**src/rtl/reg_window_file_if.sv**
```systemverilog
// Spill/fill handshake between the windowed register file and its backing memory stack.
// master = register file side, slave = memory side.
interface reg_window_file_if #(
  parameter int unsigned WIDTH = 16
) ();
  logic             spill_valid;
  logic             spill_ready;
  logic [WIDTH-1:0] spill_data;
  logic             fill_req;
  logic             fill_valid;
  logic [WIDTH-1:0] fill_data;

  modport master (
    output spill_valid, spill_data, fill_req,
    input  spill_ready, fill_valid, fill_data
  );

  modport slave (
    input  spill_valid, spill_data, fill_req,
    output spill_ready, fill_valid, fill_data
  );
endinterface

```
**src/rtl/reg_window_file.sv**
```systemverilog
// Windowed register file with call/return window push/pop.
// The oldest window is spilled to, and filled back from, an external stack when physical windows run out.
module reg_window_file #(
  parameter int unsigned WIDTH     = 16,
  parameter int unsigned NREGS     = 8,
  parameter int unsigned NWIN      = 4,
  parameter int unsigned MAX_DEPTH = 16
) (
  input  logic                              clock,
  input  logic                              reset,
  input  logic [$clog2(NREGS)-1:0]          selA,
  input  logic [$clog2(NREGS)-1:0]          selB,
  output logic [WIDTH-1:0]                  outA,
  output logic [WIDTH-1:0]                  outB,
  output logic [WIDTH*NREGS-1:0]            outView,
  input  logic [WIDTH-1:0]                  in,
  input  logic                              load_L,
  input  logic [1:0]                        win_op,
  output logic                              busy,
  reg_window_file_if.master                 mem,
  output logic [$clog2(MAX_DEPTH+1)-1:0]    depth,
  output logic                              err
);

  localparam int unsigned SW = $clog2(NREGS);
  localparam int unsigned BW = SW + 1;
  localparam int unsigned WW = $clog2(NWIN);
  localparam int unsigned RW = $clog2(NWIN + 1);
  localparam int unsigned DW = $clog2(MAX_DEPTH + 1);

  localparam logic [1:0] S_IDLE  = 2'd0;
  localparam logic [1:0] S_SPILL = 2'd1;
  localparam logic [1:0] S_FILL  = 2'd2;

  localparam logic [1:0] OP_PUSH = 2'b01;
  localparam logic [1:0] OP_POP  = 2'b10;

  logic [WIDTH-1:0] regs_q [NWIN][NREGS];

  logic [1:0]    state_q, state_d;
  logic [WW-1:0] cwp_q, cwp_d;
  logic [RW-1:0] res_q, res_d;
  logic [DW-1:0] depth_q, depth_d;
  logic [BW-1:0] beat_q, beat_d;
  logic          err_q, err_d;
  logic          busy_q, spill_valid_q, fill_req_q;

  logic [WW-1:0]    cwp_nxt, cwp_prv;
  logic             wr_en, clr_en;
  logic [WW-1:0]    wr_win, clr_win;
  logic [SW-1:0]    wr_idx;
  logic [WIDTH-1:0] wr_data;

  assign cwp_nxt = (cwp_q == WW'(NWIN - 1)) ? '0 : cwp_q + WW'(1);
  assign cwp_prv = (cwp_q == '0) ? WW'(NWIN - 1) : cwp_q - WW'(1);

  assign outA = regs_q[cwp_q][selA];
  assign outB = regs_q[cwp_q][selB];

  for (genvar k = 0; k < NREGS; k++) begin : g_view
    assign outView[k*WIDTH +: WIDTH] = regs_q[cwp_q][k];
  end

  // The spill victim is always the window just above cwp.
  assign mem.spill_data  = regs_q[cwp_nxt][beat_q[SW-1:0]];
  assign mem.spill_valid = spill_valid_q;
  assign mem.fill_req    = fill_req_q;
  assign busy            = busy_q;
  assign depth           = depth_q;
  assign err             = err_q;

  // Next-state, window pointer and register-array write control.
  always_comb begin
    state_d = state_q;
    cwp_d   = cwp_q;
    res_d   = res_q;
    depth_d = depth_q;
    beat_d  = beat_q;
    err_d   = err_q;
    wr_en   = 1'b0;
    wr_win  = cwp_q;
    wr_idx  = selB;
    wr_data = in;
    clr_en  = 1'b0;
    clr_win = cwp_nxt;

    case (state_q)
      S_IDLE: begin
        wr_en = ~load_L;
        if (win_op == OP_PUSH) begin
          if (depth_q == DW'(MAX_DEPTH)) begin
            err_d = 1'b1;
          end else if (res_q < RW'(NWIN)) begin
            cwp_d   = cwp_nxt;
            res_d   = res_q + RW'(1);
            depth_d = depth_q + DW'(1);
            clr_en  = 1'b1;
          end else begin
            state_d = S_SPILL;
            beat_d  = '0;
          end
        end else if (win_op == OP_POP) begin
          if (depth_q == DW'(1)) begin
            err_d = 1'b1;
          end else if (res_q > RW'(1)) begin
            cwp_d   = cwp_prv;
            res_d   = res_q - RW'(1);
            depth_d = depth_q - DW'(1);
          end else begin
            state_d = S_FILL;
            beat_d  = BW'(NREGS - 1);
          end
        end
      end

      S_SPILL: begin
        // beat == NREGS is the closing cycle that performs the deferred push.
        if (beat_q == BW'(NREGS)) begin
          cwp_d   = cwp_nxt;
          depth_d = depth_q + DW'(1);
          clr_en  = 1'b1;
          state_d = S_IDLE;
        end else if (mem.spill_ready) begin
          beat_d = beat_q + BW'(1);
        end
      end

      S_FILL: begin
        if (mem.fill_valid) begin
          wr_en   = 1'b1;
          wr_win  = cwp_prv;
          wr_idx  = beat_q[SW-1:0];
          wr_data = mem.fill_data;
          if (beat_q == '0) begin
            cwp_d   = cwp_prv;
            depth_d = depth_q - DW'(1);
            state_d = S_IDLE;
          end else begin
            beat_d = beat_q - BW'(1);
          end
        end
      end

      default: state_d = S_IDLE;
    endcase
  end

  always_ff @(posedge clock) begin
    if (reset) begin
      state_q       <= S_IDLE;
      cwp_q         <= '0;
      res_q         <= RW'(1);
      depth_q       <= DW'(1);
      beat_q        <= '0;
      err_q         <= 1'b0;
      busy_q        <= 1'b0;
      spill_valid_q <= 1'b0;
      fill_req_q    <= 1'b0;
    end else begin
      state_q       <= state_d;
      cwp_q         <= cwp_d;
      res_q         <= res_d;
      depth_q       <= depth_d;
      beat_q        <= beat_d;
      err_q         <= err_d;
      busy_q        <= (state_d != S_IDLE);
      spill_valid_q <= (state_d == S_SPILL) && (beat_d != BW'(NREGS));
      fill_req_q    <= (state_d == S_FILL);
    end
  end

  // Register array: window clear and single-register write never target the same window.
  always_ff @(posedge clock) begin
    if (reset) begin
      for (int unsigned w = 0; w < NWIN; w++) begin
        for (int unsigned r = 0; r < NREGS; r++) begin
          regs_q[w][r] <= '0;
        end
      end
    end else begin
      if (clr_en) begin
        for (int unsigned r = 0; r < NREGS; r++) begin
          regs_q[clr_win][r] <= '0;
        end
      end
      if (wr_en) begin
        regs_q[wr_win][wr_idx] <= wr_data;
      end
    end
  end

endmodule

```
**src/flat_wrapper.sv**
```systemverilog
// flat-port wrapper written by rule: the top's interface ports become plain ports
module reg_window_file_flat 
#(
  parameter int unsigned WIDTH     = 16,
  parameter int unsigned NREGS     = 8,
  parameter int unsigned NWIN      = 4,
  parameter int unsigned MAX_DEPTH = 16
)
  (clock, reset, selA, selB, outA, outB, outView, in, load_L, win_op, busy, depth, err, mem_spill_valid, mem_spill_data, mem_fill_req, mem_spill_ready, mem_fill_valid, mem_fill_data);
  reg_window_file_if #(.WIDTH(WIDTH)) mem_i ();
  input  logic clock;
  input  logic reset;
  input  logic [$clog2(NREGS)-1:0] selA;
  input  logic [$clog2(NREGS)-1:0] selB;
  output logic [WIDTH-1:0] outA;
  output logic [WIDTH-1:0] outB;
  output logic [WIDTH*NREGS-1:0] outView;
  input  logic [WIDTH-1:0] in;
  input  logic load_L;
  input  logic [1:0] win_op;
  output logic busy;
  output logic [$clog2(MAX_DEPTH+1)-1:0] depth;
  output logic err;
  output wire logic [$bits(mem_i.spill_valid)-1:0] mem_spill_valid;
  output wire logic [$bits(mem_i.spill_data)-1:0] mem_spill_data;
  output wire logic [$bits(mem_i.fill_req)-1:0] mem_fill_req;
  input wire logic [$bits(mem_i.spill_ready)-1:0] mem_spill_ready;
  input wire logic [$bits(mem_i.fill_valid)-1:0] mem_fill_valid;
  input wire logic [$bits(mem_i.fill_data)-1:0] mem_fill_data;
  assign mem_spill_valid = mem_i.spill_valid;
  assign mem_spill_data = mem_i.spill_data;
  assign mem_fill_req = mem_i.fill_req;
  assign mem_i.spill_ready = mem_spill_ready;
  assign mem_i.fill_valid = mem_fill_valid;
  assign mem_i.fill_data = mem_fill_data;
  reg_window_file #(.WIDTH(WIDTH), .NREGS(NREGS), .NWIN(NWIN), .MAX_DEPTH(MAX_DEPTH)) u_core (.clock(clock), .reset(reset), .selA(selA), .selB(selB), .outA(outA), .outB(outB), .outView(outView), .in(in), .load_L(load_L), .win_op(win_op), .busy(busy), .mem(mem_i), .depth(depth), .err(err));
endmodule
```
**config.mk**
```make
export PLATFORM = ihp-sg13g2
export DESIGN_NAME = reg_window_file_flat
export DESIGN_NICKNAME = d
export VERILOG_FILES = /design/src/rtl/reg_window_file_if.sv /design/src/rtl/reg_window_file.sv /design/src/flat_wrapper.sv
export SDC_FILE = /design/constraint.sdc
export NUM_CORES = 1
export LEC_CHECK = 0
export BUFFER_PORTS_ARGS = -buffer_cell sg13g2_buf_2
export CAP_MARGIN = 20
export CORE_ASPECT_RATIO = 1.4
export CORE_MARGIN = 22
export CORE_UTILIZATION = 60
export CTS_BUF_LIST = sg13g2_buf_4
export CTS_CLUSTER_DIAMETER = 200
export DETAILED_ROUTE_END_ITERATION = 10
export GPL_ROUTABILITY_DRIVEN = 0
export PLACE_DENSITY = 0.9
export SYNTH_ARGS = -nofsm -noshare
export SYNTH_HDL_FRONTEND = slang
export SYNTH_SLANG_ARGS = --single-unit
```
**constraint.sdc**
```tcl
create_clock -name clock -period 1.9 [get_ports clock]
set_input_delay 0.19 -clock clock [delete_from_list [all_inputs] [get_ports clock]]
set_output_delay 0.19 -clock clock [all_outputs]
set_load 0.005 [all_outputs]
```
Yosys cells after proc, flatten, opt, wreduce, memory -nomap -nowiden. Memories as Yosys holds them, arrays and structs flattened. A register that Yosys moved wholly into a read port is not among the register bits. Cells that the tools add are included.

Bits in registers: 20. Bits in latches: 0. Memory bits (writable): 512. Bits in read-only memories: 0. Input port bits: 45. Word-level logic and storage cells: 161. Memories: 1.

Memory list: u_core.regs_q (words 4, bits a word 128, read ports 2, clocked after memory_dff 1, wr ports 4, RTL line reg_window_file.sv:38) `logic [WIDTH-1:0] regs_q [NWIN][NREGS];`.

$add $sub $neg: 8. Multipliers: 0. Div/mod/pow operators: 0. Magnitude comparators: 7. Eq/ne operators: 23. Shift operators: 0. Mux-type cells: 93. Bitwise logic cells: 5. Reduce and logical (&&, ||, !) cells: 15.

Operators by type and width (number): $mux 128 (4); $reduce_or 128->1 (2); $bmux 16 s3 (3); $mux 16 (9); $mux 2 (26); $demux 16 s3 (1); $mux 5 (9); $mux 4 (10); $mux 3 (8); $mux 1 (17); $ge 4x4->1 const B (4); $not 3->4 (4); $pmux 5 s3 (1); $pmux 2 s3 (2); $pmux 4 s3 (1); $reduce_and 9->1 (1); $eq 2x2->1 const B (4); $ne 2x2->1 const B (4); $reduce_bool 2->1 (4); $eq 2x1->1 const B (3); $ne 2x1->1 const B (3); $ne 3x1->1 const B (2); $ne 3x3->1 const B (2); $reduce_and 6->1 (1); other kinds (23) (26).

Depth between registers and ports, before layout. Gate-level depths: netlist of run 1.

Depth after elaboration: 10. Depth in mapped cells: 13. Mapped depth without buffers: 6.

Least setup slack after synthesis of run 1. OpenSTA, ideal clock, no wires.

Path type: register to register. Start point: register, netlist name u_core.mem.fill_req. End point: memory u_core.regs_q[0][118] in the netlist's numbering. Library setup time: 0.119 ns. Data arrival time: 1.391 ns. Required time: 1.781 ns. Slack: 0.390 ns. Cell stages (with the launch flop): 14. Path buffers: 7. Clock period less this slack: 1.510 ns. Path through: dfrbpq_1 -> buf_8 -> nand3b_1 -> buf_4 -> buf_16 -> mux2_1 -> buf_4 -> nor4_2 -> buf_8 -> nor2b_1 -> nor3_2 -> buf_8 -> buf_8 -> a21o_1.

RTL lines (RTL line): end: declaration (reg_window_file.sv:38).

==> results of run 1 <==
placed cells by master, fill, tap and decap left out, types with 4 or more instances in the layout:
cell type,count
a21o_1,515
a21oi_1,28
a22oi_1,6
and2_1,23
buf_1,253
buf_16,36
buf_2,377
buf_4,153
buf_8,65
dfrbpq_1,528
dfrbpq_2,5
inv_1,9
mux2_1,50
mux2_2,8
mux4_1,352
nand2_1,9
nand2_2,5
nand2b_1,18
nand2b_2,5
nand3_1,5
nand4_1,9
nor2_1,484
nor2_2,81
nor2b_1,11
nor3_1,4
nor3_2,37
nor4_2,4
o21ai_1,12
or2_1,15
or3_1,4
or4_1,4
tiehi,533
xnor2_1,8
final cells by class:
cell class	instances	area (um^2)	share of cell area
inverter	12	70.76	0.001030
clock buffer	97	1408	0.02049
timing repair buffer	790	9284	0.1351
clock inverter	1	10.89	0.0001584
multi-input combinational	1713	27950	0.4067
sequential	533	26120	0.3802
tie	533	3868	0.05630
where the power goes:
part	internal (W)	total, W	switching (W)
Clock	0.00189	0.00458	0.00269
Sequential	0.0153	0.0154	0.000112
Combinational	0.00298	0.00500	0.00202
Total	0.0202	0.0250	0.00482
critical path, cell delays in order, from the launching register on:
cell      delay [ps]
dfrbpq_2         210
buf_8             90
buf_16            90
buf_16            90
buf_16            80
mux4_1           310
mux4_1           230
mux2_1           160
buf_2            100
logic make-up after synthesis:
| family | synth area share |
|---|---|
| and+or+nand+nor | 0.1069 |
| other | 0.0001236 |
| AOI/OAI and AO/OA | 0.1195 |
| muxes | 0.2464 |
| xor gates and xnor gates | 0.002473 |
| DFF | 0.4448 |
| buffers and inverters | 0.07978 |
layer usage:
metal / vias to the layer above / global-route usage / part of all wire
Metal2: 13450 / 0.3959 / 0.47
Metal5: - / 0.001783 / 0.0057
Metal3: 2272 / 0.2175 / 0.39
Metal1: 11820 / - / -
Metal4: 91 / 0.03825 / 0.13
state kept, by name, indices dropped and copies added, names as in the netlist, named ones only:
register	count
u_core.mem.spill_valid	1
u_core.busy	1
u_core.err	1
u_core.regs_q	512
u_core.res_q	3
u_core.cwp_q	2
u_core.depth	5
u_core.state_q	1
u_core.mem.fill_req	1
u_core.beat_q	4
final timing paths:
| check | end | slack, ps | depth (start not counted) |
|---|---|---|---|
| max reg2reg | u_core.regs_q[3][39]$_SDFFCE_PN0P_ | 50 | 9 |
| min reg2reg | u_core.err$_SDFFE_PP0P_ | 320 | 2 |
| max | outB[6] | -160 | 8 |
| min | u_core.err$_SDFFE_PP0P_ | 50 | 6 |
what timing repair did:
action,in CTS,in global routing
endpoints found under the setup margin,134,322
endpoints found under the hold margin,6,0
hold buffers,3,0
setup buffers,110,28
gates resized for setup,163,82
pin swaps,0,2
cloned,0,0
per-stage QoR:
step	setup WS, ps	power (W)	TNS (ps)	cells	util
floorplan	389.6	0.01911	0	3133	-
global placement	88.98	0.01990	0	3445	0.6632
detailed placement	-1.551	0.01998	-1.551	3445	0.6632
CTS	-190.3	0.02457	-6855	3655	0.7036
global route	-278.7	0.02538	-11240	3679	0.7098
finish	-158.5	0.02499	-5029	3679	0.7098
==> metrics.md, run 1 <==
| Metric | Value |
|---|---|
| Status | finished with violations |
| Failing checks | fanout limit, setup timing |
| Hold Crit Class | input port to flip-flop |
| Area contributors post-synth | dfrbpq_1, mux4_1, a21o_1, nor2_1, buf_4 |
| Tmin final | 2058 ps |
| Cell Area, Synth | 58,700 um^2 |
| Starting Density | 0.6064 |
| Slew HR | 0.8660 |
| Post-route ant nets | 0 |
| Ant. Diodes | 0 |
| # IOs | 230 |
| Area Growth Syn to Fin | 17.05% |
| Min-delay src | win_op[0] |
| Seq/Total Area, Yosys | 0.4448 |
| Crit path kind | flip-flop to primary output |
| Die width | 308.4 um |
| Syn Inst Count | 2,601 |
| Largest net degree at the start of global routing | 17 |
| Crit-path max FO | 8 |
| Fmax | 485.8 MHz |
| Num Clock Sinks | 533 |
| DR vias/cell | 7.510 |
| P_leak | 2311 nW |
| Final-report max-slew violation count | 0 |
| NumNets Final | 3,712 |
| Synthesis-stage register bit count | 533 |
| Initial DRC count | 3,140 |
| Die area | 127,700 um^2 |
| Clk_skew | 32.41 ps |
| Post-synth top cells | dfrbpq_1, a21o_1, nor2_1, mux4_1, buf_4 |
| Post-DP Area | 64,190 um^2 |
| First-pass DRT Iterations | 5 |
| Clock transition at path regs | 60 ps |
| Worst R2R Start | u_core.mem.fill_req$_SDFF_PP0_ |
| Final hold violations | 0 |
| Hold WS | 52.11 ps |
| Bufs on Longest Clock Path | 3 |
| Max capacitance violation total | 0 |
| Worst-Margin Slew | 336.1 ps |
| Placed wire-length estimate | 118,500 um |
| Tap cells | 0 |
| IO Port Bufs | 229 |
| Fraction of layout cells with a size suffix above 1 | 0.2131 |
| Post-Syn Area per Cell | 22.57 um^2 |
| Vias in the first global route | 26,270 |
| Num rows | 97 |
| Final WL | 161,600 um |
| Die H | 414.1 um |
| CP required | 1710 ps |
| Post-route DRC | 0 |
| Vias | 27,630 |
| Pwr Density | 363.7 nW/um^2 |
| Setup-failing EPs final | 48 |
| First-pass GRT wire length | 226,100 um |
| DR WL Metal3 | 62,380 um |
| GRT overflow | 0 |
| Cell with the most instances after synthesis | dfrbpq_1 |
| Arrival time at the worst endpoint | 1870 ps |
| Antenna violations before repair | 1 |
| H-tree depth | 4 |
| Primary FF master, synth | dfrbpq_1 |
| Max-fanout violation count | 1 |
| Synth area leader | dfrbpq_1 |
| Crit start category | flip-flop |
| CTS tree | built |
| Core area | 96,800 um^2 |
| Routed length on Metal2 | 76,680 um |
| Total GRT Usage | 0.1580 |
| Final instance area | 68,710 um^2 |
| Root Buffer | buf_4 |
| Top cell type's share of synthesized area | 0.4448 |
| Synth warnings | 1 |
| RSZ-0062 raised after global routing | true |
| CTS Buf Count | 84 |
| Synth unique cells | 39 |
| DR WL Metal4 | 21,670 um |
| Clock Latency Late Sink | 520 ps |
| Final period util | 1.083 |
| VDD IR-drop max | 0.007093 V |
| Drt wl/cell | 43.94 um |
| Critical path capture point type | primary output |
| Final worst slack | -158.5 ps |
| Fillers | 3,702 |
(Power assumes the default switching activity.)
==> run 2, diff against run 1 <==
==> constraint.sdc (replaced) <==
create_clock -name clock -period 1.9 [get_ports clock]
set_input_delay 0.095 -clock clock [delete_from_list [all_inputs] [get_ports clock]]
set_output_delay 0.095 -clock clock [all_outputs]
set_load 0.005 [all_outputs]
==> run 2 against run 1 <==
Net effect:
- register-to-register slack lost 110 ps
- critical path depth is the same
- clock skew is 7.2 ps lower
- total power is 0.43% higher
- maximum frequency is 2.5% higher
- global-route usage about the same
- critical endpoint is now outA[4]
- sequential power barely moved
- first-iteration DRC count increased by 5.7%
- hold slack worse by 12 ps
- the run still ends with fanout limit, setup timing unresolved
- die area stayed put
- routed wire length up 4.8%
==> metrics.md, run 2 (synthesis results as in run 1) <==
| Metric | Value |
|---|---|
| First-pass DRT Iterations | 5 (unchanged) |
| VDD IR-drop max | 0.008948 V (was 0.007093 V) |
| Max capacitance violation total | 0 (unchanged) |
| Die H | 414.1 um (unchanged) |
| CTS tree | built (unchanged) |
| Hold Crit Class | input port to flip-flop (unchanged) |
| Fillers | 3,621 (was 3,702) |
| Critical Path Slowest Stage Cell | mux4_1 (unchanged) |
| Status | finished with violations (unchanged) |
| Final WL | 169,400 um (was 161,600 um) |
| Fmax | 498.2 MHz (was 485.8 MHz) |
| Final-report max-slew violation count | 0 (unchanged) |
| Most common cell after layout, fill and taps aside | tiehi (unchanged) |
| Die area | 127,700 um^2 (unchanged) |
| NumNets Final | 3,722 (was 3,712) |
| Total GRT Usage | 0.1577 (was 0.1580) |
| DR vias/cell | 7.679 (was 7.510) |
| Die width | 308.4 um (unchanged) |
| Root Buffer | buf_4 (unchanged) |
| Max-fanout violation count | 1 (unchanged) |
| Largest net degree at the start of global routing | 17 (unchanged) |
| Post-route DRC | 0 (unchanged) |
| Pwr Density | 364.4 nW/um^2 (was 363.7 nW/um^2) |
| Slew HR | 0.8546 (was 0.8660) |
| Area Growth Syn to Fin | 17.32% (was 17.05%) |
| Failing checks | fanout limit, setup timing (unchanged) |
| CP peak stage delay | 310 ps (about the same) |
| GRT overflow | 0 (unchanged) |
| Final hold violations | 0 (unchanged) |
| Critical path cell sequence | buf_16 > buf_1 > buf_8 > mux4_1 > buf_4 > mux4_1 > mux2_1 > buf_2 (was buf_8 > buf_16 > buf_16 > buf_16 > mux4_1 > mux4_1 > mux2_1 > buf_2) |
| Crit start category | flip-flop (unchanged) |
| CP bufs+invs | 5 (unchanged) |
| DR WL Metal4 | 26,080 um (was 21,670 um) |
| Largest Register | u_core.regs_q (unchanged) |
| Fraction of layout cells with a size suffix above 1 | 0.2147 (was 0.2131) |
| H-tree depth | 4 (unchanged) |
| Placed wire-length estimate | 117,900 um (was 118,500 um) |
| Post-Place Worst Slack | -161.1 ps (was -1.551 ps) |
| Critical path's most frequent cell | mux4_1 (was buf_16) |
| Hold WS | 40.57 ps (was 52.11 ps) |
| Routed length on Metal2 | 79,850 um (was 76,680 um) |
| Drt wl/cell | 45.92 um (was 43.94 um) |
| Core area | 96,800 um^2 (unchanged) |
| Ant. Diodes | 0 (unchanged) |
| Worst-Margin Slew | 364.7 ps (was 336.1 ps) |
| Num rows | 97 (unchanged) |
| P_leak | 2312 nW (was 2311 nW) |
| Reg-to-reg slack, setup | -60 ps (was 50 ps) |
| Tmin final | 2007 ps (was 2058 ps) |
| DR WL Metal3 | 62,440 um (was 62,380 um) |
| Bufs on Longest Clock Path | 3 (unchanged) |
| Worst path top cell family by delay | multiplexers (unchanged) |
| Final period util | 1.056 (was 1.083) |
| Vias in the first global route | 25,880 (was 26,270) |
| Crit path kind | flip-flop to primary output (unchanged) |
| CTS Buf Count | 84 (unchanged) |
| Post-route ant nets | 0 (unchanged) |
| Antenna violations before repair | 1 (unchanged) |
| Crit-path max FO | 8 (unchanged) |
| Largest register FFs | 512 (unchanged) |
| Final worst slack | -107.3 ps (was -158.5 ps) |
| Setup-failing EPs final | 131 (was 48) |
| Arrival time at the worst endpoint | 1910 ps (was 1870 ps) |
| Critical path capture point type | primary output (unchanged) |
| Clock Latency Late Sink | 510 ps (was 520 ps) |
| Clock transition at path regs | 60 ps (about the same) |
| Starting Density | 0.6064 (unchanged) |
| Tap cells | 0 (unchanged) |
| RSZ-0062 raised after global routing | true (unchanged) |
| IO Port Bufs | 229 (unchanged) |
| First-pass GRT wire length | 225,500 um (was 226,100 um) |
| CP required | 1800 ps (was 1710 ps) |
| Clk_skew | 25.18 ps (was 32.41 ps) |
| Num Clock Sinks | 533 (unchanged) |
| # IOs | 230 (unchanged) |
| Vias | 28,330 (was 27,630) |
| Initial DRC count | 3,319 (was 3,140) |
| Most frequent cells in the layout | tiehi, dfrbpq_1, a21o_1 (unchanged) |
run 2: cell count changes in the layout (fill, tap and decap cells not counted), sizes merged:
cell	previous run	this run
buf	884	882
dlygate4sd3	3	15
run 2: metrics by stage:
stage	TNS, ps	power, W	instances	area, um^2	utilization
2_1_floorplan	0	0.01911	3133	62560	-
3_3_place_gp	-18430	0.01979	3437	63710	0.6582
3_5_place_dp	-36530	0.01989	3439	63730	0.6583
4_1_cts	-1209	0.02442	3637	67430	0.6966
5_1_grt	-15000	0.02548	3689	68870	0.7115
6_report	-3253	0.02510	3689	68870	0.7115
run 2: power breakdown:
group,internal (W),switching [W]
clock network,0.00189,0.00272
logic,0.00300,0.00208
registers,0.0153,0.000112
run 2: worst paths after layout:
kind | startpoint | to | depth (start not counted)
worst min register to register | u_core.regs_q[0][51]$_SDFFCE_PN0P_ | u_core.regs_q[0][51]$_SDFFCE_PN0P_ | 1
worst max-delay path | flip-flop | outA[4] | 8
worst min-delay path | in[14] | u_core.regs_q[0][126]$_SDFFCE_PN0P_ | 6
worst max register to register | u_core.mem.fill_req$_SDFF_PP0_ | u_core.regs_q[3][7]$_SDFFCE_PN0P_ | 11
run 2: final cells by class:
cell class | instances | area [um^2] | share of cell area
Clock inverter | 1 | 10.89 | 0.0001581
Timing Repair Buffer | 800 | 9433 | 0.1370
Tie cell | 533 | 3868 | 0.05617
Inverter | 12 | 76.20 | 0.001107
Clock buffer | 97 | 1408 | 0.02044
Multi-Input combinational cell | 1713 | 27950 | 0.4059
Sequential cell | 533 | 26120 | 0.3793
run 2: worst reg2reg max path: stages, from the launching register on:
cell	delay, ps
dfrbpq_2	240
nand3b_1	190
buf_4	170
buf_2	130
nand2b_1	160
o21ai_1	170
buf_4	160
buf_2	120
nand2b_1	110
buf_1	180
nor2_1	110
a21o_1	100
run 2: per-layer routing:
layer	track usage	share of wire
Metal2	0.4056	0.47
Metal5	0.002026	0.0061
Metal4	0.03398	0.15
Metal3	0.2121	0.37
run 2: timing repair:
| action | in CTS | in global routing |
|---|---|---|
| setup endpoints to repair | 537 | 559 |
| hold buffers | 10 | 5 |
| gates resized for setup | 198 | 168 |
| pin swaps | 5 | 10 |
| setup buffers | 90 | 50 |
| hold endpoints to repair | 21 | 10 |
==> run 3, diff against run 2 <==
PLACE_DENSITY = 0.84   (was 0.9)
==> run 3 against run 2 <==
Net effect:
- the flow still finishes with violations (fanout limit, setup timing)
- clock power fell by 2%
- design area barely moved
- flip-flop and latch count did not move
- largest power group unchanged
==> metrics.md, run 3 (synthesis results as in run 1) <==
| Metric | Value |
|---|---|
| DR WL Metal4 | 17,660 um (was 26,080 um) |
| Num Clock Sinks | 533 (unchanged) |
| Status | finished with violations (unchanged) |
| Clk_skew | 23.66 ps (was 25.18 ps) |
| Largest net degree at the start of global routing | 17 (unchanged) |
| Area Growth Syn to Fin | 17.33% (was 17.32%) |
| Root Buffer | buf_4 (unchanged) |
| Initial DRC count | 2,433 (was 3,319) |
| Max capacitance violation total | 0 (unchanged) |
| Clock Latency Late Sink | 510 ps (about the same) |
| Die area | 127,700 um^2 (unchanged) |
| P_leak | 2261 nW (was 2312 nW) |
| Most common cell after layout, fill and taps aside | tiehi (unchanged) |
| DR WL Metal3 | 60,710 um (was 62,440 um) |
| Crit-path max FO | 5 (was 8) |
| RSZ-0062 raised after global routing | true (unchanged) |
| Fraction of layout cells with a size suffix above 1 | 0.1959 (was 0.2147) |
| Post-route DRC | 0 (unchanged) |
| TNS Setup | -2846 ps (was -3253 ps) |
| Core area | 96,800 um^2 (unchanged) |
| Tap cells | 0 (unchanged) |
| Vias in the first global route | 25,310 (was 25,880) |
| Pwr Density | 361.5 nW/um^2 (was 364.4 nW/um^2) |
| Tmin final | 2005 ps (was 2007 ps) |
| Bufs on Longest Clock Path | 3 (unchanged) |
| GRT overflow | 0 (unchanged) |
| Final WL | 153,700 um (was 169,400 um) |
| Die width | 308.4 um (unchanged) |
| Die H | 414.1 um (unchanged) |
| IO Port Bufs | 229 (unchanged) |
| Final worst slack | -104.9 ps (was -107.3 ps) |
| Post-route ant nets | 0 (unchanged) |
| Slew HR | 0.7878 (was 0.8546) |
| Fmax | 498.8 MHz (was 498.2 MHz) |
| Antenna violations before repair | 1 (unchanged) |
| Worst-Margin Slew | 532.0 ps (was 364.7 ps) |
| First-pass DRT Iterations | 5 (unchanged) |
| Hold WS | 29.56 ps (was 40.57 ps) |
| Final core area utilization | 0.7115 (about the same) |
| Routed length on Metal2 | 74,690 um (was 79,850 um) |
| Post-DP Area | 64,270 um^2 (was 63,730 um^2) |
| Vias | 26,630 (was 28,330) |
| Final instance area | 68,870 um^2 (about the same) |
| Arrival time at the worst endpoint | 1910 ps (about the same) |
| Setup-failing EPs final | 90 (was 131) |
| Dpl cells | 3,482 (was 3,439) |
| CTS Buf Count | 84 (unchanged) |
| DR vias/cell | 7.138 (was 7.679) |
| CP required | 1800 ps (about the same) |
| Final-report max-slew violation count | 0 (unchanged) |
| Critical path capture point type | primary output (unchanged) |
| Largest register FFs | 512 (unchanged) |
| Final hold violations | 0 (unchanged) |
| Crit path kind | flip-flop to primary output (unchanged) |
| VDD IR-drop max | 0.009858 V (was 0.008948 V) |
| Starting Density | 0.6064 (unchanged) |
| First-pass GRT wire length | 214,700 um (was 225,500 um) |
| Placed wire-length estimate | 118,600 um (was 117,900 um) |
| Reg-to-reg slack, setup | -60 ps (about the same) |
| Num rows | 97 (unchanged) |
| CTS tree | built (unchanged) |
| Failing checks | fanout limit, setup timing (unchanged) |
| Total GRT Usage | 0.1501 (was 0.1577) |
| Final cell count without fillers | 3,731 (was 3,689) |
| NumNets Final | 3,764 (was 3,722) |
| H-tree depth | 4 (unchanged) |
| Ant. Diodes | 0 (unchanged) |
| Crit start category | flip-flop (unchanged) |
| Final period util | 1.055 (was 1.056) |
| Max-fanout violation count | 1 (unchanged) |
| Most frequent cells in the layout | tiehi, dfrbpq_1, a21o_1 (unchanged) |
| Clock transition at path regs | 60 ps (about the same) |
| Largest Register | u_core.regs_q (unchanged) |
| Drt wl/cell | 41.19 um (was 45.92 um) |
| Hold Crit Class | input port to flip-flop (unchanged) |
| # IOs | 230 (unchanged) |
## run 3: final cells by class
| class | instances | area (um^2) |
|---|---|---|
| tie | 533 | 3868 |
| inverter | 12 | 72.58 |
| clock buffer | 97 | 1408 |
| timing repair buffer | 842 | 9469 |
| clock inverter | 1 | 10.89 |
| fill | 3853 | 27930 |
| sequential | 533 | 26120 |
| multi-input combinational | 1713 | 27920 |
## run 3: through the flow
stage	worst slack, ps	power, W
after floorplan	389.6	0.01911
after global placement	8.185	0.01986
after detailed placement	-18.67	0.01994
after CTS	-92.87	0.02454
after global routing	-233.0	0.02536
final	-104.9	0.02489
## run 3: path summary, 6_finish.rpt
kind                                        from                                  to  cells after the start
hold / removal                            in[15]  u_core.regs_q[3][95]$_SDFFCE_PN0P_                      6
hold reg to reg          u_core.err$_SDFFE_PP0P_             u_core.err$_SDFFE_PP0P_                      2
setup / recovery                       flip-flop                             outA[4]                      6
setup reg to reg  u_core.mem.fill_req$_SDFF_PP0_  u_core.regs_q[0][33]$_SDFFCE_PN0P_                      9
## run 3: critical path, stage by stage (launching register included)
cell and delay, ps:
dfrbpq_2 280, buf_16 120, buf_4 140, mux4_1 360, mux4_1 240, mux2_1 170, buf_2 100
## run 3: power breakdown
group          internal, W  total (W)  switching, W
clock              0.00189    0.00451       0.00262
combinational      0.00299    0.00498       0.00199
sequential          0.0153     0.0154      0.000105
## run 3: what timing repair did
action | CTS | global route
pin swaps | 1 | 6
resized for setup | 150 | 63
cloned | 0 | 0
endpoints found under the hold margin | 18 | 5
setup buffers | 97 | 43
hold buffers | 12 | 4
endpoints found under the setup margin | 102 | 421
## run 3: routing by layer
metal	GRT usage	up-vias	share of wire
Metal4	0.02355	64	0.11
Metal1	-	11940	-
Metal2	0.3840	12760	0.49
Metal3	0.2113	1862	0.40
Metal5	0.001162	-	0.0040
